`config.mk`:
```
export PLATFORM = asap7
export DESIGN_NAME = mem_access_ctrl
export DESIGN_NICKNAME = d
export VERILOG_FILES = /design/src/rtl/mem_access_ctrl.sv
export SDC_FILE = /design/constraint.sdc
export NUM_CORES = 1
export LEC_CHECK = 0
export ABC_CLOCK_PERIOD_IN_PS = 366
export BUFFER_PORTS_ARGS = -buffer_cell BUFx2_ASAP7_75t_R
export CORE_UTILIZATION = 55
export CORNER = BC
export CTS_CLUSTER_DIAMETER = 40
export CTS_CLUSTER_SIZE = 12
export DETAILED_ROUTE_END_ITERATION = 12
export PLACE_DENSITY = 0.87
export SLEW_MARGIN = 5
export SYNTH_ARGS = -nofsm -noshare
export SYNTH_HDL_FRONTEND = slang
export SYNTH_SLANG_ARGS = --single-unit
```
`constraint.sdc`:
```
# times in ps, capacitances in fF
create_clock -name clk -period 366 [get_ports clk]
set_input_delay 0 -clock clk [delete_from_list [all_inputs] [get_ports clk]]
set_output_delay 0 -clock clk [all_outputs]
set_load 1 [all_outputs]
```
`src/rtl/mem_access_ctrl.sv`:
```
// mem_access_ctrl: single-outstanding bus master between the core's
// load/store/fetch logic and the test memory model.
//
// A request accepted over the core valid/ready handshake is latched,
// presented to memory (ISSUE), held stable until the memory's registered
// data_ready (WAIT), and completed with a one-cycle response pulse (RESP).
// A 16-bit access at the top address is rejected without touching memory,
// because its second byte would wrap to address 0.
//
// Optional build macro MEM_ACCESS_CTRL_TIMEOUT_EN: adds an 8-bit WAIT
// counter that aborts the access with an error after TIMEOUT_CYCLES WAIT
// cycles without data_ready. When the macro is undefined WAIT waits forever.
module mem_access_ctrl #(
   parameter int unsigned ADDR_W         = 16,
   parameter logic [7:0]  TIMEOUT_CYCLES = 8'd32
) (
   input  logic              clk,
   input  logic              reset,
   // core side
   input  logic              core_req_valid,
   output logic              core_req_ready,
   input  logic [ADDR_W-1:0] core_addr,
   input  logic              core_we,
   input  logic              core_sz,
   input  logic [15:0]       core_wdata,
   output logic              core_resp_valid,
   output logic              core_resp_err,
   output logic [15:0]       core_rdata,
   // memory side
   output logic              mem_req_rdwr,
   output logic [ADDR_W-1:0] mem_addr,
   output logic [7:0]        mem_write_data_8,
   output logic [15:0]       mem_write_data_16,
   output logic              mem_data_acc_sz,
   output logic              mem_write_we,
   input  logic [7:0]        mem_read_data_8,
   input  logic [15:0]       mem_read_data_16,
   input  logic              mem_data_ready
);

   typedef enum logic [1:0] {
      IDLE  = 2'd0,
      ISSUE = 2'd1,
      WAIT  = 2'd2,
      RESP  = 2'd3
   } state_t;

   state_t            state_q, state_d;
   logic [ADDR_W-1:0] addr_q, addr_d;
   logic              we_q, we_d;
   logic              sz_q, sz_d;
   logic [15:0]       wdata_q, wdata_d;
   logic              err_q, err_d;
   logic [15:0]       rdata_q, rdata_d;
   // High only during the first WAIT cycle, where a lingering data_ready
   // from the previous access must not be taken as completion.
   logic              first_q, first_d;
   logic              mem_done;
   logic              active;
   logic              wraps;

`ifdef MEM_ACCESS_CTRL_TIMEOUT_EN
   localparam logic [7:0] TMO_LAST = TIMEOUT_CYCLES - 8'd1;
   logic [7:0]        tmo_q, tmo_d;
`else
   logic              unused_timeout_cfg;
   assign unused_timeout_cfg = ^TIMEOUT_CYCLES;
`endif

   assign mem_done = mem_data_ready && !first_q;
   assign active   = (state_q == ISSUE) || (state_q == WAIT);
   assign wraps    = core_sz && (core_addr == {ADDR_W{1'b1}});

   // Next-state, request latching and read-data capture.
   always_comb begin
      state_d = state_q;
      addr_d  = addr_q;
      we_d    = we_q;
      sz_d    = sz_q;
      wdata_d = wdata_q;
      err_d   = err_q;
      rdata_d = rdata_q;
      first_d = 1'b0;
`ifdef MEM_ACCESS_CTRL_TIMEOUT_EN
      tmo_d   = tmo_q;
`endif
      case (state_q)
         IDLE: begin
            if (core_req_valid) begin
               addr_d  = core_addr;
               we_d    = core_we;
               sz_d    = core_sz;
               wdata_d = core_wdata;
               if (wraps) begin
                  err_d   = 1'b1;
                  state_d = RESP;
               end else begin
                  err_d   = 1'b0;
                  state_d = ISSUE;
               end
            end
         end
         ISSUE: begin
            first_d = 1'b1;
`ifdef MEM_ACCESS_CTRL_TIMEOUT_EN
            tmo_d   = 8'd0;
`endif
            state_d = WAIT;
         end
         WAIT: begin
            if (mem_done) begin
               if (!we_q) begin
                  rdata_d = sz_q ? mem_read_data_16 : {8'h00, mem_read_data_8};
               end
               state_d = RESP;
            end
`ifdef MEM_ACCESS_CTRL_TIMEOUT_EN
            else if (tmo_q == TMO_LAST) begin
               err_d   = 1'b1;
               state_d = RESP;
            end else begin
               tmo_d = tmo_q + 8'd1;
            end
`endif
         end
         RESP: begin
            state_d = IDLE;
         end
         default: begin
            state_d = IDLE;
         end
      endcase
   end

   // State and datapath registers; async reset returns to an idle, empty controller.
   always_ff @(posedge clk or negedge reset) begin
      if (!reset) begin
         state_q <= IDLE;
         addr_q  <= '0;
         we_q    <= 1'b0;
         sz_q    <= 1'b0;
         wdata_q <= 16'h0000;
         err_q   <= 1'b0;
         rdata_q <= 16'h0000;
         first_q <= 1'b0;
`ifdef MEM_ACCESS_CTRL_TIMEOUT_EN
         tmo_q   <= 8'd0;
`endif
      end else begin
         state_q <= state_d;
         addr_q  <= addr_d;
         we_q    <= we_d;
         sz_q    <= sz_d;
         wdata_q <= wdata_d;
         err_q   <= err_d;
         rdata_q <= rdata_d;
         first_q <= first_d;
`ifdef MEM_ACCESS_CTRL_TIMEOUT_EN
         tmo_q   <= tmo_d;
`endif
      end
   end

   // Memory fields are driven only while an access is in flight, so the
   // request drops the moment the state leaves ISSUE/WAIT (including reset).
   assign mem_req_rdwr      = active;
   assign mem_addr          = active ? addr_q : '0;
   assign mem_write_we      = active && we_q;
   assign mem_data_acc_sz   = active && sz_q;
   assign mem_write_data_8  = active ? wdata_q[7:0] : 8'h00;
   assign mem_write_data_16 = active ? wdata_q : 16'h0000;

   assign core_req_ready  = (state_q == IDLE);
   assign core_resp_valid = (state_q == RESP);
   assign core_resp_err   = (state_q == RESP) && err_q;
   assign core_rdata      = rdata_q;

endmodule

```
Word-level counts from Yosys, hierarchy flattened:

Cells that the tools add are included.

* shift-type cells: 0
* reductions and logical operators: 11
* magnitude comparators: 0
* divide/modulo/power cells: 0
* add/subtract/negate cells: 0
* bitwise operators: 1
* multipliers: 0
* equality and inequality tests: 6
* mux-type cells: 10

Operator list (number)
* two-way mux 16 bit: 3
* equality test 16 bit, second input constant: 1
* two-way mux 8 bit: 1
* case mux 2 bit (4 select lines): 1
* two-way mux 2 bit: 3
* logical AND 1 bit: 5
* equality test 2 bit, second input constant: 2
* inequality test 2 bit, second input constant: 2
* AND reduction 2 bit: 2
* AND reduction 3 bit: 1
* equality test 2 x 1 -> 1 bit, second input constant: 1
* logical NOT 2 bit: 1
* two-way mux 1 bit: 2
* logical NOT 1 bit: 1
* logical OR 1 bit: 1
* NOT 1 bit: 1

* memories: 0
* bits in latches: 0
* bits in registers: 54
* input bits: 62
* memory bits (read-only): 0
* logic and storage cells: 36
* output and inout bits: 62
* memory bits (writable): 0

Logic depth before layout (Yosys ltp):

Gate-level depths: netlist (run 1).

* depth in word-level cells: 5
* depth in mapped cells: 5
* depth with buffers taken out: 4

Least setup slack after synthesis (run 1):

Ideal clock, no wire load.

* kind: reg2reg
* from: register state_q[1]
* to: register rdata_q[10], in the netlist core_rdata[10]
* slack: 211.1 ps
* setup time: 14.7 ps
* period minus slack after synthesis: 154.9 ps
* path buffers: 1
* stages on the path, launching flop included: 5
* arrival time: 140.3 ps
* required time: 351.3 ps
* path through: DFFASRHQNx1 -> INVx2 -> BUFx4f -> AO31x2 -> OA21x2

* longest elaborated chain between the ends: 2

Ends and longest elaborated chain
* start: declaration: RTL line 48 `state_t state_q, state_d;`
* start signal: assignment: RTL line 150 `state_q <= state_d;`
* equality test 2 bit: RTL line 87 `case (state_q)`
* AND reduction 3 bit (no line)
* end signal: assignment: RTL line 156 `rdata_q <= rdata_d;`
* end: declaration: RTL line 54 `logic [15:0] rdata_q, rdata_d;`

Every way passes these cells.
A chain may end at the register's enable or synchronous reset.

Worst setup path in the final report (run 1):

* from: register state_q[0]
* to: output port mem_write_data_16[4]

* longest elaborated chain between the ends: 3
* elaborated cells on any way between the ends: 4
* classes of those cells: eq/ne: 2; mux: 1; reduce/logical: 1

Ends and longest elaborated chain
* equality test 2 x 1 -> 1 bit or equality test 2 bit (tied branches): RTL line 71 `assign active = (state_q == ISSUE) || (state_q == WAIT);`
* logical OR 1 bit *: RTL line 71
* two-way mux 16 bit *: RTL line 171 `assign mem_write_data_16 = active ? wdata_q : 16'h0000;`
* end: declaration: RTL line 33 `output logic [15:0] mem_write_data_16,`

Every way passes the cells marked *; elsewhere a longest branch is shown, timed or not.

==> flow_summary.yaml, run 1 <==
outcome:
  status: "finished, final reports clean"
timing:
  fmax_ghz: 3.84
  min_period_ps: 261
  tightestPinTransition_ps: 179
  setup-violations-final: 0
  skew_ps: 4.68
  slew_violations: 0
  tns_ps: 0
  layout_setup_ws_ps: 105
  slew_headroom: 0.440
  fin_crit_sh: 0.712
  timing.final.hold_violations: 0
  rsz0062_at_grt: "false"
detailed_routing:
  ant_nets: 0
  wire_per_inst_um: 1.75
  drt_wl_total_um: 1140
  top_layer: "M5"
  wl_m4_um: 141
  drt-m2-wl_um: 363
  routed_via_density: 5.89
  drtIter0Drc: 92
  drc: 0
  wl_m3_um: 595
  vias: 3840
  dr.pass1.iters: 4
place:
  gp_congestion: 0.545
  io_buffers: 123
  place_area_um2: 53.6
  pre_cts_ws_ps: 156
  place_hpwl_um: 679
synthesis:
  yosys-top-cells-count: "NOR2x1, DFFASRHQNx1, AO21x1"
  synth.cell_area_um2: 43.0
  synth_cell_type_count: 22
  synthFlopType: "DFFASRHQNx1"
  yosysWarnings: 1
  ys_seq_area_frac: 0.476
  netlist.area_leader.share: 0.476
  synth-seq-cells: 54
  synth_area_leaders: "DFFASRHQNx1, NOR2x1, AO21x1"
  synth_area_leader_cell: "DFFASRHQNx1"
  async_reset_ff_frac: 1.00
  synthCells: 284
  syn_avg_cell_area_um2: 0.152
  yosysMostFrequentCell: "NOR2x1"
critical_path:
  worstPathRequired_ps: 366
  setup.worst_path.end_class: "primary output"
  worst_setup_path_start_kind: "flop"
  crit_arrival_ps: 261
  path_class: "reg -> out"
  path_max_fanout: 33
floorplanning:
  ios: 124
  die_w_um: 10.8
  core_um2: 76.0
  die_y_um: 10.8
  num_rows: 32
  die_area_um2: 118
  start_util: 0.566
clock_network:
  htreeDepth: 2
  clkTransAtPathRegs_ps: 34
  cts_made_buffers: 5
  cts_buffer_depth: 2
  cts_resized: 0
  cts.sinks: 54
  cts_setup_buffers: 0
  clkLatencyLatePin_ps: 42
  cts-root-buf: "BUFx2"
  cts_tree: "built"
worst_hold_path:
  hold_path_class: "in -> async"
finish:
  finalInstanceArea_um2: 64.9
  multi_input_area_um2: 18.7
  area_growth_syn_to_layout_pct: 50.7
  nFillCells: 314
  final_layout_size_suffix_gt1_frac: 0.573
  seq_area_um2: 20.5
  nets: 650
  antenna_cells: 0
grt:
  grt_pass1_vias: 3660
  grt_pass1_wl_um: 1740
  grt_overflow: 0
  grt.total_usage: 0.112
  grt_max_degree: 55
pwr:
  vdd.ir_drop.worst_uv: 6260
  p_per_area_nw_per_um2: 22700
  p_leak_nw: 30.2
flow_run:
  drv_cap: 0
-- worst max-delay path, stage by stage, from the launching register on --
cell and delay, ps:
DFFASRHQNx1 63, OR2x2 34, NAND2x2 65, NOR2x1 25, BUFx2 21
-- registers in the layout, summed over array words and instances, names as in the netlist --
name,cells
we_q,1
state_q,2
wdata_q,16
core_rdata,16
addr_q,16
first_q,1
err_q,1
sz_q,1
-- worst paths after layout --
path                                              from                   endpoint  slack, ps  cells past startpoint
worst max register to register  state_q[0]$_DFFE_PN0P_    wdata_q[12]$_DFFE_PN0P_        130                      4
min in group clk                         core_wdata[7]     wdata_q[7]$_DFFE_PN0P_          2                      5
worst min-delay path                             reset  core_rdata[9]$_DFFE_PN0P_          1                      2
worst min register to register  state_q[0]$_DFFE_PN0P_          first_q$_DFF_PN0_         49                      1
worst max-delay path            state_q[0]$_DFFE_PN0P_       mem_write_data_16[4]        105                      4
max in group asynchronous                        reset  core_rdata[8]$_DFFE_PN0P_        308                      3
-- cells by family (layout without fill, tap and decap cells) --
logic type	after synthesis	after routing	share of synthesized area
simple gates	103	103	0.218
compound gates	77	77	0.217
flops	54	54	0.476
buf+inv	49	300	0.0881
other cells	1	54	0.00102
-- what timing repair did --
action	in CTS	in global routing
hold endpoints to repair	107	57
hold buffers	102	44
setup endpoints to repair	0	0
-- where the power goes --
part / switching, mW / internal [mW] / total (mW)
sequential: 0.0910 / 0.382 / 0.473
combinational: 0.413 / 0.483 / 0.896
clock: 0.0673 / 0.0327 / 0.100
total: 0.571 / 0.898 / 1.47
-- metrics by stage --
stage / hold slack, ps / power, mW / instances / utilization
after floorplan: -16.9 / 1.08 / 337 / -
after global placement: 14.7 / 1.22 / 499 / 0.705
after detailed placement: 14.9 / 1.24 / 499 / 0.705
after CTS: -20.9 / 1.43 / 608 / 0.811
after global routing: 0.930 / 1.52 / 652 / 0.853
final: 1.31 / 1.47 / 652 / 0.853
-- cell type report --
| class | instances | area share |
|---|---|---|
| flip-flops and latches | 54 | 0.316 |
| repair buffers | 270 | 0.305 |
| multi-input cells | 180 | 0.289 |
| tie cells | 54 | 0.0364 |
| well taps | 64 | 0.0288 |
| inverters | 23 | 0.0160 |
| clock buffers | 6 | 0.00832 |
| clock inverters | 1 | 0.00112 |
-- cell usage in the layout (no fill, tap or decap) --
cell / netlist / layout
BUFx6f: 7 / 1
OA21x2: 17 / 17
AND3x1: 5 / 4
AND4x1: 5 / 5
DFFASRHQNx1: 54 / 54
NAND2x2: 1 / 1
AND2x2: 19 / 19
BUFx2: 11 / 274
NAND3x2: 1 / 1
AO21x1: 43 / 43
NOR2x1: 68 / 68
AO21x2: 1 / 1
BUFx8: 0 / 1
INVx1: 21 / 21
OR2x2: 1 / 1
TIEHIx1: 1 / 54
INVx2: 2 / 2
AND2x4: 1 / 1
INVx3: 0 / 1
NAND2x1: 2 / 2
AND3x2: 0 / 1
AO31x2: 16 / 16
-- layer usage --
layer | vias to the layer above | GRT usage
M1 | 1462 | -
M2 | 1999 | 0.235
M3 | 318 | 0.236
M4 | 61 | 0.0431
M5 | 0 | 0.0330
M6 | 0 | 0
M7 | - | 0
Power figures use the tool's default switching activity.
==> run 2: changes to the inputs <==
--- a/config.mk
+++ b/config.mk
@@ -5,14 +5,14 @@
 export SDC_FILE = /design/constraint.sdc
 export NUM_CORES = 1
 export LEC_CHECK = 0
-export ABC_CLOCK_PERIOD_IN_PS = 366
+export ABC_CLOCK_PERIOD_IN_PS = 260
 export BUFFER_PORTS_ARGS = -buffer_cell BUFx2_ASAP7_75t_R
-export CORE_UTILIZATION = 55
+export CORE_UTILIZATION = 51
 export CORNER = BC
 export CTS_CLUSTER_DIAMETER = 40
 export CTS_CLUSTER_SIZE = 12
 export DETAILED_ROUTE_END_ITERATION = 12
-export PLACE_DENSITY = 0.87
+export PLACE_DENSITY = 0.82
 export SLEW_MARGIN = 5
 export SYNTH_ARGS = -nofsm -noshare
 export SYNTH_HDL_FRONTEND = slang
==> constraint.sdc (replaced) <==
# times in ps, capacitances in fF
create_clock -name clk -period 260 [get_ports clk]
set_input_delay 0 -clock clk [delete_from_list [all_inputs] [get_ports clk]]
set_output_delay 0 -clock clk [all_outputs]
set_load 1 [all_outputs]
==> run 2 against run 1 <==
Compared with the run above: sequential power is 40% higher; routed wire length is 1.9% lower; sequential share of layout area is 0.50 points lower; count of clock-buffer cells in the layout is 1 higher; critical path depth is 1 higher; clock skew is 1.4 ps lower; hold slack worse by 0.25 ps; non-clock buffer count is 7 higher.
==> flow_summary.yaml, run 2 (synthesis results as in run 1) <==
critical_path:
  crit_path_cell_trace: "OR2x2, NAND2x2, BUFx6f, NOR2x1, BUFx2"
  path_class: "reg -> out"
  r2r_cells: 4
  slowest_stage: "DFFASRHQNx1"
  setup.worst_path.end_class: "primary output"
  r2r-end: "wdata_q[11]$_DFFE_PN0P_"
  reg2reg_slack_ps: 56
  worst_setup_path_start_kind: "flop"
  r2r-start: "state_q[0]$_DFFE_PN0P_"
  max_stage_delay_ps: 63
  worstPathRequired_ps: 260
  crit_arrival_ps: 244
  path_max_fanout: 21
place:
  place_hpwl_um: 676
  place_area_um2: 54.1
  io_buffers: 123
  gp_congestion: 0.551
  placed_cells: 504
clock_network:
  clkTransAtPathRegs_ps: 37
  cts_buffer_depth: 2
  cts.sinks: 54
  clkLatencyLatePin_ps: 42
  htreeDepth: 2
  cts_setup_buffers: 0
  cts_made_buffers: 5
  cts-root-buf: "BUFx2"
  cts_tree: "built"
  cts_resized: 0
floorplanning:
  die_w_um: 11.2
  ios: 124
  num_rows: 33
  start_util: 0.529
  die_area_um2: 125
  die_y_um: 11.2
  core_um2: 81.3
finish:
  nets: 657
  final_layout_size_suffix_gt1_frac: 0.579
  fin_cells: 662
  finalInstanceArea_um2: 65.9
  nFillCells: 381
  layout_common_cells: "BUFx2, NOR2x1, DFFASRHQNx1, TIEHIx1, AO21x1"
  area_growth_syn_to_layout_pct: 53.1
  antenna_cells: 0
  final_common_cell: "BUFx2"
grt:
  grt_pass1_wl_um: 1730
  grt_pass1_vias: 3695
  grt_overflow: 0
  grt.total_usage: 0.107
  grt_max_degree: 55
worst_hold_path:
  hold_depth: 5
  holdCritStartpoint: "core_wdata[1]"
  hold_path_class: "in -> reg"
  worstHoldEndpoint: "wdata_q[1]$_DFFE_PN0P_"
timing:
  skew_ps: 3.26
  tightestPinTransition_ps: 173
  rsz0062_at_grt: "false"
  fin_crit_sh: 0.939
  min_period_ps: 244
  timing.final.hold_violations: 0
  setup-violations-final: 0
  slew_headroom: 0.458
  tns_ps: 0
  slew_violations: 0
  whs_ps: 1.06
  fmax_ghz: 4.10
detailed_routing:
  ant_nets: 0
  vias: 3852
  drt_wl_total_um: 1120
  dr.pass1.iters: 2
  wire_per_inst_um: 1.69
  routed_via_density: 5.82
  drtIter0Drc: 113
  drc: 0
pwr:
  p_per_area_nw_per_um2: 32000
  total_power_mw: 2.11
  vdd.ir_drop.worst_uv: 8320
  p_leak_nw: 31.0
flow_run:
  drv_cap: 0
outcome:
  status: "finished, final reports clean"
-- run 2: cell count changes in the layout (fill, tap and decap cells not counted) --
cell and delta:
BUFx2 +4, BUFx6f +3, INVx4 +1, INVx3 -1, BUFx12 +1
-- run 2: through the flow --
step	utilization	setup WS [ps]
6_report	0.810	15.8
4_1_cts	0.769	19.8
2_1_floorplan	-	105
3_3_place_gp	0.665	77.0
3_5_place_dp	0.665	72.4
5_1_grt	0.810	8.35
-- run 2: worst max path at each step --
stage,slack (ps),end,cells after the start,from
3_3_place_gp,77,state_q[1]$_DFFE_PN0P_,5,state_q[0]$_DFFE_PN0P_
6_report,16,mem_write_data_8[0],5,state_q[0]$_DFFE_PN0P_
2_1_floorplan,105,core_rdata[10]$_DFFE_PN0P_,4,state_q[1]$_DFFE_PN0P_
4_1_cts,20,mem_write_data_8[3],5,state_q[0]$_DFFE_PN0P_
3_5_place_dp,72,state_q[1]$_DFFE_PN0P_,5,state_q[0]$_DFFE_PN0P_
5_1_grt,8,mem_write_data_8[0],5,state_q[0]$_DFFE_PN0P_
-- run 2: final cells by class --
| type | instances | area, um^2 | area share |
|---|---|---|---|
| clock buffer | 7 | 0.773 | 0.0117 |
| clock inverter | 1 | 0.0875 | 0.00133 |
| inverter | 23 | 1.04 | 0.0157 |
| multi-input combinational | 180 | 18.7 | 0.285 |
| sequential | 54 | 20.5 | 0.311 |
| tap | 66 | 1.92 | 0.0292 |
| tie | 54 | 2.36 | 0.0358 |
| timing repair buffer | 277 | 20.5 | 0.311 |
-- run 2: critical path, delay by kind of cell, from the launching register on --
family	cells	cell delay (ps)
simple gates	3	78
flops	1	63
buf+inv	2	46
-- run 2: power breakdown --
part | switching [mW] | leakage (nW) | internal (mW)
registers | 0.125 | 6.28 | 0.537
logic | 0.583 | 24.1 | 0.688
clock network | 0.102 | 0.663 | 0.0730
-- run 2: timing repair --
action	4_1_cts	5_1_grt
endpoints found under the setup margin	0	0
hold endpoints to repair	107	47
hold buffers	104	46
-- run 2: metal layers --
layer / part of all wire / GRT usage / vias up / wire, um
M7: 0 / 0 / - / 0
M6: 0 / 0 / 0 / 0
M5: 0.042 / 0.0320 / 0 / 47
M4: 0.12 / 0.0461 / 55 / 131
M3: 0.51 / 0.219 / 290 / 570
M2: 0.33 / 0.226 / 2030 / 374
M1: - / - / 1477 / -
==> run 3: changes to the inputs <==
--- a/config.mk
+++ b/config.mk
@@ -7,12 +7,11 @@
 export LEC_CHECK = 0
 export ABC_CLOCK_PERIOD_IN_PS = 260
 export BUFFER_PORTS_ARGS = -buffer_cell BUFx2_ASAP7_75t_R
-export CORE_UTILIZATION = 51
+export CORE_UTILIZATION = 24
 export CORNER = BC
 export CTS_CLUSTER_DIAMETER = 40
 export CTS_CLUSTER_SIZE = 12
 export DETAILED_ROUTE_END_ITERATION = 12
-export PLACE_DENSITY = 0.82
 export SLEW_MARGIN = 5
 export SYNTH_ARGS = -nofsm -noshare
 export SYNTH_HDL_FRONTEND = slang
==> run 3 against run 2 <==
Compared with the run above: hold slack worse by 0.16 ps; die area is 89% higher; final cell count rose by 4.8%; first-iteration DRC count shrank 37%; sequential power hardly changed; critical path type unchanged; critical endpoint unchanged; largest cell class is now registers.
==> flow_summary.yaml, run 3 (synthesis results as in run 1) <==
place:
  place_hpwl_um: 777
  place_area_um2: 55.0
  placed_cells: 537
  io_buffers: 123
  gp_congestion: 0.557
  pre_cts_ws_ps: 73.3
critical_path:
  worst_setup_path_start_kind: "flop"
  path_max_fanout: 26
  r2r_cells: 5
  setup.worst_path.end_class: "primary output"
  path_class: "reg -> out"
  crit_arrival_ps: 246
  worstPathRequired_ps: 260
floorplanning:
  core_um2: 176
  die_y_um: 15.4
  die_w_um: 15.4
  die_area_um2: 237
  num_rows: 49
  start_util: 0.244
  ios: 124
clock_network:
  cts-root-buf: "BUFx4"
  cts_made_buffers: 5
  cts_setup_buffers: 0
  cts.sinks: 54
  hold_buffers: 110
  clkLatencyLatePin_ps: 44
  clkTransAtPathRegs_ps: 21
  cts_buffer_depth: 2
  htreeDepth: 2
  cts_tree: "built"
  cts_resized: 0
timing:
  rsz0062_at_grt: "false"
  tns_ps: 0
  slew_violations: 0
  timing.final.hold_violations: 0
  setup-violations-final: 0
  min_period_ps: 246
  layout_setup_ws_ps: 14.5
  skew_ps: 2.17
  whs_ps: 0.904
  slew_headroom: 0.397
  tightestPinTransition_ps: 193
  fin_crit_sh: 0.944
  fmax_ghz: 4.07
detailed_routing:
  routed_via_density: 5.42
  ant_nets: 0
  drtIter0Drc: 71
  drt_wl_total_um: 1130
  dr.pass1.iters: 4
  vias: 3764
  drc: 0
  wire_per_inst_um: 1.62
pwr:
  pwr-share-clk: 0.074
  switching_share: 0.382
  vdd.ir_drop.worst_uv: 6300
  p_int_mw: 1.28
  combPwrFrac: 0.608
  switchingPower_mw: 0.792
  total_power_mw: 2.07
  seqPwrFrac: 0.318
  p_leak_nw: 30.7
  p_per_area_nw_per_um2: 31200
grt:
  grt_pass1_vias: 3708
  grt_pass1_wl_um: 1770
  grt_overflow: 0
  grt_max_degree: 55
  grt.total_usage: 0.0576
finish:
  finalInstanceArea_um2: 66.6
  final_common_cell: "BUFx2"
  layout_common_cells: "BUFx2, NOR2x1, DFFASRHQNx1, TIEHIx1, AO21x1"
  fin_cells: 694
  final_layout_size_suffix_gt1_frac: 0.579
  antenna_cells: 0
  nets: 658
  nFillCells: 824
  area_growth_syn_to_layout_pct: 54.7
  fin_util: 0.377
flow_run:
  drv_cap: 0
outcome:
  status: "finished, final reports clean"
worst_hold_path:
  hold_path_class: "in -> async"
[run 3: changes by cell type in the layout (fill, tap and decap cells not counted)]
| cell | before | now |
|---|---|---|
| BUFx2 | 278 | 275 |
| BUFx8 | 1 | 0 |
| INVx4 | 1 | 0 |
| BUFx4 | 0 | 5 |
| BUFx3 | 0 | 3 |
| BUFx12 | 1 | 0 |
| BUFx6f | 4 | 2 |
[run 3: layout make-up]
type / instances / area, um^2 / area share
flip-flops and latches: 54 / 20.5 / 0.307
repair buffers: 278 / 20.5 / 0.307
multi-input cells: 180 / 18.7 / 0.282
well taps: 98 / 2.86 / 0.0429
tie cells: 54 / 2.36 / 0.0355
inverters: 23 / 1.04 / 0.0155
clock buffers: 7 / 0.656 / 0.00985
[run 3: routing by layer]
| layer | routed length, um | up-vias | GRT usage |
|---|---|---|---|
| M4 | 107 | 69 | 0.0248 |
| M1 | - | 1478 | - |
| M7 | 0 | - | 0 |
| M2 | 422 | 1994 | 0.121 |
| M5 | 53 | 0 | 0.0208 |
| M6 | 0 | 0 | 0 |
| M3 | 542 | 223 | 0.115 |
[run 3: critical path: stages, from the launching register on]
cell	delay (ps)
DFFASRHQNx1	60
OR2x2	34
NAND2x2	26
BUFx6f	25
NOR2x1	16
BUFx2	18
[run 3: power groups by stage]
stage	clock network (mW)	logic (mW)	registers [mW]
3_5_place_dp	0	1.09	0.668
6_report	0.154	1.26	0.659
4_1_cts	0.161	1.24	0.660
2_1_floorplan	0	0.866	0.647
5_1_grt	0.167	1.32	0.669
3_3_place_gp	0	1.08	0.668
[run 3: path summary, 6_finish.rpt]
kind,end,slack (ps),from
max,mem_write_data_8[0],14,state_q[0]$_DFFE_PN0P_
min,core_rdata[8]$_DFFE_PN0P_,0.9,reset
max reg2reg,addr_q[8]$_DFFE_PN0P_,55,state_q[0]$_DFFE_PN0P_
min reg2reg,first_q$_DFF_PN0_,45,state_q[0]$_DFFE_PN0P_
max in group asynchronous,addr_q[7]$_DFFE_PN0P_,220,reset
min in group clk,wdata_q[12]$_DFFE_PN0P_,2,core_wdata[12]
